<file path="config.mk">
export PLATFORM = asap7
export DESIGN_NAME = branch_resolve_queue_flat
export DESIGN_NICKNAME = d
export VERILOG_FILES = /design/src/rtl/branch_resolve_queue_pkg.sv /design/src/rtl/branch_resolve_queue_if.sv /design/src/rtl/branch_resolve_queue_fifo.sv /design/src/rtl/branch_resolve_queue.sv /design/src/flat_wrapper.sv
export SDC_FILE = /design/constraint.sdc
export NUM_CORES = 1
export LEC_CHECK = 0
export BUFFER_PORTS_ARGS = -buffer_cell BUFx2_ASAP7_75t_R
export CAP_MARGIN = 20
export CORE_ASPECT_RATIO = 0.75
export CORE_MARGIN = 1
export CORE_UTILIZATION = 35
export CORNER = BC
export CTS_CLUSTER_DIAMETER = 15
export DETAILED_ROUTE_END_ITERATION = 7
export MAX_ROUTING_LAYER = M5
export SYNTH_ARGS = -nofsm -noshare
export SYNTH_HDL_FRONTEND = slang
export SYNTH_SLANG_ARGS = --single-unit
</file>
<file path="constraint.sdc">
# times in ps, capacitances in fF
create_clock -name CLK -period 610 [get_ports CLK]
set_input_delay 122 -clock CLK [delete_from_list [all_inputs] [get_ports CLK]]
set_output_delay 122 -clock CLK [all_outputs]
set_load 5 [all_outputs]
</file>
<file path="src/rtl/branch_resolve_queue_pkg.sv">
// rtl/branch_resolve_queue_pkg.sv - shared types and constants for the branch resolve queue
package branch_resolve_queue_pkg;

   // Update sequencer states; encoding is fixed so it can be decoded by other blocks
   typedef enum logic [1:0] {
      IDLE  = 2'd0,
      SETUP = 2'd1,
      PULSE = 2'd2
   } brq_state_t;

   // Predictor table index slice of a branch PC
   localparam int PC_IDX_HI = 11;
   localparam int PC_IDX_LO = 2;

   // One in-flight branch: where it is and which way it was predicted
   typedef struct packed {
      logic [31:0] pc;
      logic        pred;
   } brq_entry_t;

endpackage

</file>
<file path="src/rtl/branch_resolve_queue_if.sv">
// rtl/branch_resolve_queue_if.sv - fetch/execute/predictor signal bundle for the branch resolve queue
interface branch_resolve_queue_if #(
   parameter int DEPTH = 8,
   parameter int CNT_W = 32
);
   logic                     PushValid;
   logic [31:0]              PushPC;
   logic                     PushPred;
   logic                     PushReady;
   logic                     ResValid;
   logic                     ResTaken;
   logic                     ResReady;
   logic                     Flush;
   logic                     UpdBranch;
   logic                     UpdTaken;
   logic [31:0]              UpdPC;
   logic                     Mispredict;
   logic                     Overflow;
   logic [$clog2(DEPTH):0]   Count;
   logic [CNT_W-1:0]         BranchCnt;
   logic [CNT_W-1:0]         MissCnt;

   // Environment side: fetch, execute and the predictor table
   modport master (
      output PushValid, PushPC, PushPred, ResValid, ResTaken, Flush,
      input  PushReady, ResReady, UpdBranch, UpdTaken, UpdPC,
             Mispredict, Overflow, Count, BranchCnt, MissCnt
   );

   // Queue side
   modport slave (
      input  PushValid, PushPC, PushPred, ResValid, ResTaken, Flush,
      output PushReady, ResReady, UpdBranch, UpdTaken, UpdPC,
             Mispredict, Overflow, Count, BranchCnt, MissCnt
   );
endinterface

</file>
<file path="src/rtl/branch_resolve_queue_fifo.sv">
// rtl/branch_resolve_queue_fifo.sv - in-order entry storage with pointers and occupancy count
module brq_fifo
   import branch_resolve_queue_pkg::*;
#(
   parameter int DEPTH = 8,
   parameter int AW    = $clog2(DEPTH),
   parameter int CW    = AW + 1
) (
   input  logic          clk,
   input  logic          resetn,
   input  logic          flush,
   input  logic          push,
   input  brq_entry_t    push_entry,
   input  logic          pop,
   output brq_entry_t    head,
   output logic [CW-1:0] count
);
   // Caller guarantees push only when not full, pop only when not empty,
   // and neither in a flush cycle.
   brq_entry_t    mem [DEPTH];
   logic [AW-1:0] wr_ptr;
   logic [AW-1:0] rd_ptr;

   // Entry storage; contents are don't-care until written, so no reset
   always_ff @(posedge clk) begin
      if (push)
         mem[wr_ptr] <= push_entry;
   end

   // Pointers wrap naturally at the power-of-two depth; count alone decides full/empty
   always_ff @(posedge clk or negedge resetn) begin
      if (!resetn) begin
         wr_ptr <= '0;
         rd_ptr <= '0;
         count  <= '0;
      end else if (flush) begin
         wr_ptr <= '0;
         rd_ptr <= '0;
         count  <= '0;
      end else begin
         if (push)
            wr_ptr <= wr_ptr + AW'(1);
         if (pop)
            rd_ptr <= rd_ptr + AW'(1);
         if (push && !pop)
            count <= count + CW'(1);
         else if (pop && !push)
            count <= count - CW'(1);
      end
   end

   assign head = mem[rd_ptr];
endmodule

</file>
<file path="src/rtl/branch_resolve_queue.sv">
// rtl/branch_resolve_queue.sv - queues predicted branches and sequences predictor updates on resolve
module branch_resolve_queue
   import branch_resolve_queue_pkg::*;
#(
   parameter int DEPTH = 8,
   parameter int CNT_W = 32
) (
   input  logic                    CLK,
   input  logic                    RESET,
   branch_resolve_queue_if.slave   bus
);
   localparam int CW = $clog2(DEPTH) + 1;
   localparam logic [CNT_W-1:0] CNT_ONE = CNT_W'(1);

   brq_state_t    state;
   brq_state_t    next_state;
   logic [CW-1:0] count;
   brq_entry_t    head;
   brq_entry_t    push_entry;
   logic          push_ready;
   logic          res_ready;
   logic          push_en;
   logic          pop_en;
   logic [31:0]   upd_pc;
   logic          upd_taken;
   logic          lat_pred;
   logic          upd_branch;
   logic          mispredict;
   logic          overflow;
   logic [CNT_W-1:0] branch_cnt;
   logic [CNT_W-1:0] miss_cnt;

   // Readiness is judged on the pre-pop count, so a full queue never takes a push
   assign push_ready = (count != CW'(DEPTH));
   assign res_ready  = (state == IDLE) && (count != '0) && !bus.Flush;
   assign push_en    = bus.PushValid && push_ready && !bus.Flush;
   assign pop_en     = bus.ResValid && res_ready;
   assign push_entry = '{pc: bus.PushPC, pred: bus.PushPred};

   brq_fifo #(.DEPTH(DEPTH)) u_fifo (
      .clk        (CLK),
      .resetn     (RESET),
      .flush      (bus.Flush),
      .push       (push_en),
      .push_entry (push_entry),
      .pop        (pop_en),
      .head       (head),
      .count      (count)
   );

   // Update sequencer state register; reset aborts any sequence in flight
   always_ff @(posedge CLK or negedge RESET) begin
      if (!RESET)
         state <= IDLE;
      else
         state <= next_state;
   end

   // Next state plus strobes decoded straight from state and latched outcome
   always_comb begin
      next_state = state;
      upd_branch = 1'b0;
      mispredict = 1'b0;
      case (state)
         IDLE:    if (pop_en) next_state = SETUP;
         SETUP: begin
            mispredict = (upd_taken != lat_pred);
            next_state = PULSE;
         end
         PULSE: begin
            upd_branch = 1'b1;
            next_state = IDLE;
         end
         default: next_state = IDLE;
      endcase
   end

   // Capture the resolved branch so Upd* are stable through SETUP and PULSE
   always_ff @(posedge CLK or negedge RESET) begin
      if (!RESET) begin
         upd_pc    <= '0;
         upd_taken <= 1'b0;
         lat_pred  <= 1'b0;
      end else if (pop_en) begin
         upd_pc    <= head.pc;
         upd_taken <= bus.ResTaken;
         lat_pred  <= head.pred;
      end
   end

   // Sticky record of any push dropped because the queue was full
   always_ff @(posedge CLK or negedge RESET) begin
      if (!RESET)
         overflow <= 1'b0;
      else if (bus.PushValid && !push_ready)
         overflow <= 1'b1;
   end

   // Saturating statistics, counted once per update in SETUP
   always_ff @(posedge CLK or negedge RESET) begin
      if (!RESET) begin
         branch_cnt <= '0;
         miss_cnt   <= '0;
      end else if (state == SETUP) begin
         if (branch_cnt != '1)
            branch_cnt <= branch_cnt + CNT_ONE;
         if (mispredict && miss_cnt != '1)
            miss_cnt <= miss_cnt + CNT_ONE;
      end
   end

   assign bus.PushReady  = push_ready;
   assign bus.ResReady   = res_ready;
   assign bus.UpdBranch  = upd_branch;
   assign bus.UpdTaken   = upd_taken;
   assign bus.UpdPC      = upd_pc;
   assign bus.Mispredict = mispredict;
   assign bus.Overflow   = overflow;
   assign bus.Count      = count;
   assign bus.BranchCnt  = branch_cnt;
   assign bus.MissCnt    = miss_cnt;
endmodule

</file>
<file path="src/flat_wrapper.sv">
// flat-port wrapper written by rule: the top's interface ports become plain ports
module branch_resolve_queue_flat import branch_resolve_queue_pkg::*;
#(
   parameter int DEPTH = 8,
   parameter int CNT_W = 32
)
  (CLK, RESET, bus_PushValid, bus_PushPC, bus_PushPred, bus_ResValid, bus_ResTaken, bus_Flush, bus_PushReady, bus_ResReady, bus_UpdBranch, bus_UpdTaken, bus_UpdPC, bus_Mispredict, bus_Overflow, bus_Count, bus_BranchCnt, bus_MissCnt);
  branch_resolve_queue_if #(.DEPTH(DEPTH), .CNT_W(CNT_W)) bus_i ();
  input  logic CLK;
  input  logic RESET;
  input wire logic [$bits(bus_i.PushValid)-1:0] bus_PushValid;
  input wire logic [$bits(bus_i.PushPC)-1:0] bus_PushPC;
  input wire logic [$bits(bus_i.PushPred)-1:0] bus_PushPred;
  input wire logic [$bits(bus_i.ResValid)-1:0] bus_ResValid;
  input wire logic [$bits(bus_i.ResTaken)-1:0] bus_ResTaken;
  input wire logic [$bits(bus_i.Flush)-1:0] bus_Flush;
  output wire logic [$bits(bus_i.PushReady)-1:0] bus_PushReady;
  output wire logic [$bits(bus_i.ResReady)-1:0] bus_ResReady;
  output wire logic [$bits(bus_i.UpdBranch)-1:0] bus_UpdBranch;
  output wire logic [$bits(bus_i.UpdTaken)-1:0] bus_UpdTaken;
  output wire logic [$bits(bus_i.UpdPC)-1:0] bus_UpdPC;
  output wire logic [$bits(bus_i.Mispredict)-1:0] bus_Mispredict;
  output wire logic [$bits(bus_i.Overflow)-1:0] bus_Overflow;
  output wire logic [$bits(bus_i.Count)-1:0] bus_Count;
  output wire logic [$bits(bus_i.BranchCnt)-1:0] bus_BranchCnt;
  output wire logic [$bits(bus_i.MissCnt)-1:0] bus_MissCnt;
  assign bus_i.PushValid = bus_PushValid;
  assign bus_i.PushPC = bus_PushPC;
  assign bus_i.PushPred = bus_PushPred;
  assign bus_i.ResValid = bus_ResValid;
  assign bus_i.ResTaken = bus_ResTaken;
  assign bus_i.Flush = bus_Flush;
  assign bus_PushReady = bus_i.PushReady;
  assign bus_ResReady = bus_i.ResReady;
  assign bus_UpdBranch = bus_i.UpdBranch;
  assign bus_UpdTaken = bus_i.UpdTaken;
  assign bus_UpdPC = bus_i.UpdPC;
  assign bus_Mispredict = bus_i.Mispredict;
  assign bus_Overflow = bus_i.Overflow;
  assign bus_Count = bus_i.Count;
  assign bus_BranchCnt = bus_i.BranchCnt;
  assign bus_MissCnt = bus_i.MissCnt;
  branch_resolve_queue #(.DEPTH(DEPTH), .CNT_W(CNT_W)) u_core (.CLK(CLK), .RESET(RESET), .bus(bus_i));
endmodule
</file>
==> results of run 1 <==
==> synth_stat cells (all sizes together) (3+ instances only) <==
| library cell | instances |
|---|---|
| OA21 | 8 |
| AND3 | 46 |
| OR3 | 95 |
| DFFASRHQN | 111 |
| BUF | 123 |
| NOR2 | 280 |
| AOI22 | 3 |
| DFFHQN | 264 |
| OA211 | 132 |
| AO21 | 306 |
| OR2 | 12 |
| NAND2 | 135 |
| OR4 | 18 |
| XNOR2 | 43 |
| AND2 | 34 |
| NOR3 | 3 |
| INV | 245 |
| OAI21 | 18 |
| OR5 | 7 |
| AND4 | 11 |
==> where the power goes <==
group | internal (W) | switching (W) | leakage, nW | total [W]
logic | 0.000582 | 0.000532 | 108 | 0.00111
registers | 0.00130 | 0.000195 | 47.9 | 0.00149
clock network | 0.000350 | 0.000328 | 7.79 | 0.000678
==> sequential cells by signal, summed over array words and instances, names as in the netlist <==
register              flops
u_core.u_fifo.mem       264
u_core.bus.BranchCnt     32
u_core.bus.MissCnt       32
u_core.bus.UpdPC         32
u_core.u_fifo.count       4
u_core.u_fifo.rd_ptr      3
u_core.u_fifo.wr_ptr      3
u_core.state              2
u_core.bus.Overflow       1
u_core.bus.UpdTaken       1
u_core.lat_pred           1
==> worst max-delay path, cell delays in order, from the launching register on <==
cell and delay (ps):
DFFASRHQNx1 59, AND4x1 25, OR5x1 74, INVx1 69, BUFx3 38, AND3x1 28, AO21x1 12
==> final cells by class <==
| type | count | area [µm²] | area share [%] |
|---|---|---|---|
| Inverter | 245 | 10.7 | 3.89 |
| Clock inverter | 7 | 0.539 | 0.196 |
| Sequential cell | 375 | 119 | 43.2 |
| Tie cell | 111 | 4.86 | 1.76 |
| Multi-Input combinational cell | 1160 | 111 | 40.4 |
| Clock buffer | 29 | 7.55 | 2.74 |
| Timing Repair Buffer | 170 | 15.2 | 5.51 |
| Tap cell | 213 | 6.21 | 2.26 |
==> per-stage QoR <==
stage | hold WS, ps | setup WS, ps
3_5_place_dp | 37.3 | 188
6_report | 37.1 | 256
5_1_grt | 38.1 | 242
4_1_cts | 37.5 | 185
3_3_place_gp | 37.0 | 190
2_1_floorplan | 35.8 | 327
==> how the worst max path moves through the flow <==
stage                                 to  cells past startpoint               startpoint
detailed placement       u_core.lat_pred                      4  u_core.u_fifo.rd_ptr[2]
finish              u_core.bus.UpdPC[16]                      6   u_core.u_fifo.count[2]
global placement         u_core.lat_pred                      4  u_core.u_fifo.rd_ptr[2]
CTS                      u_core.lat_pred                      4  u_core.u_fifo.rd_ptr[2]
global route        u_core.bus.UpdPC[15]                      6   u_core.u_fifo.count[2]
floorplan                   bus_ResReady                      2                bus_Flush
==> per-layer routing <==
metal	share of wire, %	global-route usage, %	wire, µm	vias to the layer above
M2	47	19.4	2400	9072
M5	3.1	1.57	158	0
M4	7.7	1.57	395	114
M1	-	-	-	6430
M7	0	-	0	-
M6	0	-	0	0
M3	43	13.1	2180	736
==> logic make-up (layout without fill, tap and decap cells) <==
logic type      Yosys count  count (layout)
simple gates            643             643
compound gates          473             473
flops                   375             375
buf+inv                 368             451
xor+xnor                 44              44
other cells               1             111
==> flow_metrics.py, run 1 <==
metrics = {
    "worst_setup_path": {
        "rrSetupSlack_ps": 256,
        "worstSetupPathType": "reg2reg",
        "r2r_cells": 6,
        "cp-end-kind": "flip-flop",
        "regToRegEndpoint": "u_core.bus.UpdPC[16]",
        "cp.required_ps": 661,
        "r2r_start": "u_core.u_fifo.count[2]",
        "start_kind": "flip-flop",
        "cp.arrival_ps": 406,
        "critPathMaxFanout": 24,
    },
    "clock_tree": {
        "clkLatencyLatePin_ps": 70,
        "postCtsSetupBuffers": 0,
        "clkSlewWorstSetupHoldPaths_ps": 14,
        "htreeDepth": 1,
        "cts.path.max_buffers": 3,
        "numCtsBuffers": 20,
        "postCtsHoldBufs": 0,
        "cts_resized": 0,
        "cts_root_buf": "BUFx8",
        "cts_sinks": 375,
        "cts_tree": "done",
    },
    "power_and_ir_drop": {
        "ir_drop_mv": 3.43,
        "finalPower_w": 0.00329,
        "p_leak_nw": 164,
        "power_density_mw_per_mm2": 11900,
    },
    "cells_and_area": {
        "stdcell_count": 2310,
        "post-route-util_pct": 38.9,
        "final_common_cell": "AO21x1",
        "final_cell_mix": "306 x AO21x1, 280 x NOR2x1, 264 x DFFHQNx1",
        "antenna_cells": 0,
        "drive_gt1_share_pct": 21.2,
        "fillers": 3348,
        "num-nets-final": 2122,
        "syn_to_final_growth_pct": 10.1,
        "finalInstanceArea_um2": 275,
    },
    "die": {
        "core_um2": 708,
        "fp.dieW_um": 32.9,
        "dieArea_um2": 827,
        "start_util_pct": 35.4,
        "dieHeight_um": 25.2,
        "num_rows": 85,
        "io_pins": 145,
    },
    "hold_path": {
        "min_path_cells": 1,
        "min_to": "u_core.bus.Overflow",
        "min_from": "u_core.bus.Overflow",
        "hold_class": "reg2reg",
    },
    "timing": {
        "period_share_pct": 58.1,
        "post-route-min-period_ps": 354,
        "hold_viol": 0,
        "slew_violations": 0,
        "finalSetupTns_ps": 0,
        "worst_pin_slew_ps": 180,
        "maxClockFrequency_mhz": 2820,
        "rsz0062_at_grt": "false",
        "slew_headroom_pct": 43.8,
        "setup_viol": 0,
        "fin_worst_skew_ps": 7.83,
    },
    "synthesis": {
        "netlist_instances": 1904,
        "synth_xor_area_share_pct": 2.85,
        "yosys.area.top_type": "DFFHQNx1",
        "synth_seq_cells": 375,
        "synth_fa_ha_area_share_pct": 0,
        "syn_avg_cell_area_um2": 0.131,
        "synth_comb_area_leader": "simple AND/OR/NAND/NOR gates",
        "synth_warnings": 1,
        "synthSimpleGateAreaFrac_pct": 23.0,
        "ys_async_sr_fraction_pct": 29.6,
        "synth_top_area_share_pct": 30.8,
        "synthFlopType": "DFFHQNx1",
        "ys_seq_area_share_pct": 47.6,
        "synthesis.area_um2": 250,
        "synth-compound-area-share_pct": 18.6,
        "yosysUniqueCellTypes": 35,
        "synth_area_leaders": "DFFHQNx1 31%, DFFASRHQNx1 17%, AO21x1 11%, NOR2x1 9.8%, OA211x2 6.2%",
    },
    "detailed_routing": {
        "vias": 16400,
        "post_drt_wl_per_cell_um": 2.22,
        "ant_nets": 0,
        "routed_via_density": 7.08,
        "remaining_drc_errors": 0,
        "drt_first_pass_iters": 4,
        "totalWireLength_mm": 5.13,
        "dr.first_iter.drc_count": 339,
    },
    "global_routing": {
        "overflow": 0,
        "grt_pass1_wl_mm": 7.88,
        "grt_pass1_vias": 14700,
        "grt.total_usage_pct": 9.45,
        "grt_max_degree": 114,
    },
    "run": {
        "max-cap-violations": 0,
    },
    "place": {
        "numPortBuffers": 144,
        "dpl-instance-area_um2": 265,
        "dpl.cell_count": 2266,
        "gp_congestion": 0.578,
        "dpl.hpwl_mm": 3.35,
    },
    "outcome": {
        "status": "completed",
    },
}
No activity file was read; power rests on OpenSTA's default activity.
==> run 2, diff against run 1 <==
==> constraint.sdc (replaced) <==
# times in ps, capacitances in fF
create_clock -name CLK -period 320 [get_ports CLK]
set_input_delay 64 -clock CLK [delete_from_list [all_inputs] [get_ports CLK]]
set_output_delay 64 -clock CLK [all_outputs]
set_load 5 [all_outputs]
==> flow_metrics.py, run 2 (synthesis results as in run 1) <==
metrics = {
    "timing": {
        "setup_viol": 0,
        "finalSetupTns_ps": 0,
        "maxClockFrequency_mhz": 3440,
        "fin_worst_skew_ps": 6.90,
        "worst_slack_ps": 29.4,
        "period_share_pct": 90.8,
        "rsz0062_at_grt": "false",
        "slew_violations": 0,
        "slew_headroom_pct": 48.7,
        "post-route-min-period_ps": 291,
        "hold_viol": 0,
        "worst_pin_slew_ps": 164,
    },
    "clock_tree": {
        "postCtsSetupBuffers": 0,
        "cts.path.max_buffers": 3,
        "cts_root_buf": "BUFx8",
        "cts_resized": 0,
        "cts_tree": "done",
        "postCtsHoldBufs": 1,
        "numCtsBuffers": 20,
        "cts_sinks": 375,
        "clkLatencyLatePin_ps": 70,
        "htreeDepth": 1,
        "clkSlewWorstSetupHoldPaths_ps": 15,
    },
    "die": {
        "core_um2": 708,
        "dieArea_um2": 827,
        "io_pins": 145,
        "fp.dieW_um": 32.9,
        "start_util_pct": 35.4,
        "num_rows": 85,
        "dieHeight_um": 25.2,
    },
    "worst_setup_path": {
        "cp.required_ps": 375,
        "worstSetupPathType": "reg2reg",
        "cp.arrival_ps": 345,
        "critPathMaxFanout": 12,
        "crit_top_cell": "OR3x1",
        "cp-end-kind": "flip-flop",
        "slowest_stage": "DFFASRHQNx1",
        "slowest_delay_ps": 54,
        "path_cells": "OR4x1 > OR3x1 > OR5x1 > NAND3x2 > OR3x1 > XNOR2x2",
        "crit_buf_inv": 0,
        "path_delay_family": "simple AND/OR/NAND/NOR gates",
        "start_kind": "flip-flop",
    },
    "global_routing": {
        "overflow": 0,
        "grt_pass1_wl_mm": 7.89,
        "grt_max_degree": 94,
        "grt.total_usage_pct": 9.43,
        "grt_pass1_vias": 14700,
    },
    "cells_and_area": {
        "drive_gt1_share_pct": 21.8,
        "final_common_cell": "AO21x1",
        "top_register": "u_core.u_fifo.mem",
        "num-nets-final": 2137,
        "post-route-util_pct": 38.9,
        "syn_to_final_growth_pct": 10.1,
        "antenna_cells": 0,
        "final_cell_mix": "306 x AO21x1, 280 x NOR2x1, 264 x DFFHQNx1",
        "largest_reg_flops": 264,
    },
    "detailed_routing": {
        "drt_first_pass_iters": 4,
        "ant_nets": 0,
        "vias": 16300,
        "remaining_drc_errors": 0,
        "post_drt_wl_per_cell_um": 2.20,
        "totalWireLength_mm": 5.11,
        "dr.first_iter.drc_count": 371,
        "routed_via_density": 7.01,
    },
    "run": {
        "max-cap-violations": 0,
    },
    "power_and_ir_drop": {
        "ir_drop_mv": 5.49,
        "finalPower_w": 0.00627,
        "p_leak_nw": 163,
        "power_density_mw_per_mm2": 22800,
    },
    "place": {
        "gp_congestion": 0.586,
        "dpl.hpwl_mm": 3.32,
        "dp_slack_ps": 37.8,
        "numPortBuffers": 144,
    },
    "outcome": {
        "status": "completed",
    },
    "hold_path": {
        "hold_class": "in2reg",
    },
}
==> run 2: final cells by class <==
type                       count  area (µm²)
multi-input combinational   1160         111
clock inverter                 5       0.350
inverter                     245        10.7
timing repair buffer         185        15.0
tie                          111        4.86
tap                          213        6.21
fill                        3331         432
sequential                   375         119
clock buffer                  31        7.95
==> run 2: metal layers <==
layer / share of wire, % / routed length [µm] / global-route usage (%)
M2: 45 / 2320 / 19.1
M3: 43 / 2190 / 13.1
M4: 8.9 / 453 / 2.08
M5: 2.9 / 149 / 1.42
M6: 0 / 0 / -
M7: 0 / 0 / -
==> run 2: final timing paths <==
kind | start | end | slack (ps) | cells past startpoint
worst max-delay path | u_core.bus.MissCnt[21] | u_core.bus.MissCnt[13] | 29 | 6
worst min-delay path | bus_ResTaken | u_core.bus.UpdTaken | 6 | 2
worst max register to register | u_core.bus.MissCnt[21] | u_core.bus.MissCnt[13] | 29 | 6
worst min register to register | u_core.bus.Overflow | u_core.bus.Overflow | 38 | 1
max in group asynchronous | RESET | u_core.bus.BranchCnt[14] | 209 | 3
min in group asynchronous | RESET | u_core.bus.BranchCnt[4] | 10 | 2
==> run 2: report_power, final <==
| group | total, W | internal, W | switching (W) | leakage (nW) |
|---|---|---|---|---|
| Combinational | 0.00210 | 0.00110 | 0.00100 | 107 |
| Clock | 0.00132 | 0.000699 | 0.000620 | 8.03 |
| Sequential | 0.00285 | 0.00248 | 0.000368 | 47.9 |
==> run 2: per-stage QoR <==
stage	instances	hold slack [ps]	area (µm²)
floorplan	2014	35.8	255
global placement	2288	36.9	267
detailed placement	2288	38.1	267
CTS	2325	2.23	275
global route	2325	2.42	275
finish	2325	6.35	275
==> run 3, diff against run 2 <==
--- a/config.mk
+++ b/config.mk
@@ -14,6 +14,8 @@
 export CTS_CLUSTER_DIAMETER = 15
 export DETAILED_ROUTE_END_ITERATION = 7
 export MAX_ROUTING_LAYER = M5
+export RECOVER_POWER = 25
+export SLEW_MARGIN = 20
 export SYNTH_ARGS = -nofsm -noshare
 export SYNTH_HDL_FRONTEND = slang
 export SYNTH_SLANG_ARGS = --single-unit
==> flow_metrics.py, run 3 (synthesis results as in run 1) <==
metrics = {
    "outcome": {
        "status": "completed",
    },
    "clock_tree": {
        "clkLatencyLatePin_ps": 70,
        "cts.path.max_buffers": 3,
        "cts_sinks": 375,
        "numCtsBuffers": 20,
        "htreeDepth": 1,
        "clkSlewWorstSetupHoldPaths_ps": 15,
        "cts_tree": "done",
        "cts_root_buf": "BUFx8",
        "cts_resized": 0,
    },
    "timing": {
        "finalSetupTns_ps": 0,
        "setup_viol": 0,
        "slew_violations": 0,
        "worst_pin_slew_ps": 167,
        "period_share_pct": 90.8,
        "fin_worst_skew_ps": 7.55,
        "maxClockFrequency_mhz": 3440,
        "post-route-min-period_ps": 290,
        "slew_headroom_pct": 47.9,
        "hold_ws_ps": 6.11,
        "hold_viol": 0,
        "rsz0062_at_grt": "false",
    },
    "global_routing": {
        "grt_pass1_vias": 14700,
        "grt_max_degree": 94,
        "grt.total_usage_pct": 9.43,
        "overflow": 0,
        "grt_pass1_wl_mm": 7.89,
    },
    "detailed_routing": {
        "vias": 16200,
        "wl_m2_mm": 2.33,
        "wl_m3_mm": 2.19,
        "ant_nets": 0,
        "route.m4.wl_um": 445,
        "drt_first_pass_iters": 4,
        "dr.first_iter.drc_count": 367,
        "totalWireLength_mm": 5.11,
        "remaining_drc_errors": 0,
        "post_drt_wl_per_cell_um": 2.20,
        "routed_via_density": 6.98,
    },
    "hold_path": {
        "min_from": "bus_ResTaken",
        "hold_class": "in2reg",
        "min_to": "u_core.bus.UpdTaken",
        "min_path_cells": 2,
    },
    "worst_setup_path": {
        "path_delay_family": "simple AND/OR/NAND/NOR gates",
        "path_cells": "OR4x1 > OR3x1 > OR5x1 > NAND3x2 > OR3x1 > XNOR2x2",
        "regToRegEndpoint": "u_core.bus.MissCnt[13]",
        "r2r_start": "u_core.bus.MissCnt[21]",
        "start_kind": "flip-flop",
        "worstSetupPathType": "reg2reg",
        "cp-end-kind": "flip-flop",
        "cp.arrival_ps": 345,
        "slowest_delay_ps": 54,
        "crit_top_cell": "OR3x1",
        "critPathMaxFanout": 12,
        "crit_buf_inv": 0,
        "r2r_cells": 6,
        "slowest_stage": "DFFASRHQNx1",
        "cp.required_ps": 375,
        "rrSetupSlack_ps": 30,
    },
    "power_and_ir_drop": {
        "ir_drop_mv": 5.48,
        "power_density_mw_per_mm2": 22800,
        "sw_frac_of_total_pct": 31.7,
        "pwr-share-clk_pct": 21.0,
        "finalPower_w": 0.00627,
        "seq_power_share_pct": 45.4,
        "p_leak_nw": 162,
        "switchingPower_w": 0.00199,
        "comb_power_share_pct": 33.5,
        "intPower_w": 0.00428,
    },
    "die": {
        "core_um2": 708,
        "io_pins": 145,
        "start_util_pct": 35.4,
        "num_rows": 85,
        "dieArea_um2": 827,
        "dieHeight_um": 25.2,
        "fp.dieW_um": 32.9,
    },
    "place": {
        "dpl-instance-area_um2": 267,
        "dpl.cell_count": 2288,
        "numPortBuffers": 144,
        "gp_congestion": 0.586,
        "dpl.hpwl_mm": 3.32,
    },
    "cells_and_area": {
        "final_common_cell": "AO21x1",
        "drive_gt1_share_pct": 21.6,
        "num-nets-final": 2137,
        "top_register": "u_core.u_fifo.mem",
        "syn_to_final_growth_pct": 10.0,
        "antenna_cells": 0,
        "finalInstanceArea_um2": 275,
        "stdcell_count": 2325,
        "final_cell_mix": "306 x AO21x1, 280 x NOR2x1, 264 x DFFHQNx1",
        "largest_reg_flops": 264,
    },
    "run": {
        "max-cap-violations": 0,
    },
}
## run 3: cell types whose count changed in the layout (fill, tap and decap cells not counted)
| cell | before | now |
|---|---|---|
| BUFx6f | 16 | 15 |
| AND3x2 | 2 | 1 |
| BUFx3 | 25 | 22 |
| AND3x1 | 44 | 45 |
| AND4x1 | 5 | 7 |
| BUFx2 | 148 | 152 |
| AND4x2 | 6 | 4 |
## run 3: stage by stage
stage	worst slack [ps]	utilization, %
after global routing	23.9	38.9
after floorplan	67.7	-
after CTS	34.3	38.9
after global placement	37.7	37.7
final	29.5	38.9
after detailed placement	37.8	37.7
## run 3: worst max path at each step
stage                                 startpoint                      to  slack (ps)  cells past startpoint
after global routing       u_core.bus.MissCnt[0]  u_core.bus.MissCnt[13]          24                      6
after detailed placement   u_core.bus.MissCnt[0]  u_core.bus.MissCnt[13]          38                      6
final                     u_core.bus.MissCnt[21]  u_core.bus.MissCnt[13]          30                      6
after floorplan            u_core.bus.MissCnt[0]  u_core.bus.MissCnt[20]          68                      8
after global placement     u_core.bus.MissCnt[0]  u_core.bus.MissCnt[13]          38                      6
after CTS                  u_core.bus.MissCnt[0]  u_core.bus.MissCnt[13]          34                      6
## run 3: worst register-to-register path: stages (launching register included)
cell,delay (ps)
DFFASRHQNx1,54
OR4x1,45
OR3x1,31
OR5x1,52
NAND3x2,45
OR3x1,26
XNOR2x2,22
## run 3: timing repair
action,in CTS,in global routing
endpoints found under the hold margin,2,0
hold buffers,1,0
setup buffers,0,0
## run 3: layer usage
metal  share of wire, %  vias up  global-route usage [%]
M4                  8.7       98                    2.08
M7                    0        -                       -
M1                    -     6461                       -
M5                  2.9        0                    1.42
M3                   43      689                    13.1
M6                    0        0                       -
M2                   46     8978                    19.1
## run 3: layout make-up
cell class	count	area, µm²
repair buffers	185	14.9
multi-input cells	1160	111
tie cells	111	4.86
well taps	213	6.21
clock buffers	31	7.95
clock inverters	5	0.350
inverters	245	10.7
fillers	3335	432
flip-flops and latches	375	119
## run 3: power by group through the flow
stage | Sequential (W) | Combinational (W) | Clock, W
after floorplan | 0.00287 | 0.00184 | 0
after global placement | 0.00290 | 0.00208 | 0
after detailed placement | 0.00291 | 0.00210 | 0
after CTS | 0.00285 | 0.00211 | 0.00134
after global routing | 0.00288 | 0.00221 | 0.00139
final | 0.00285 | 0.00210 | 0.00132
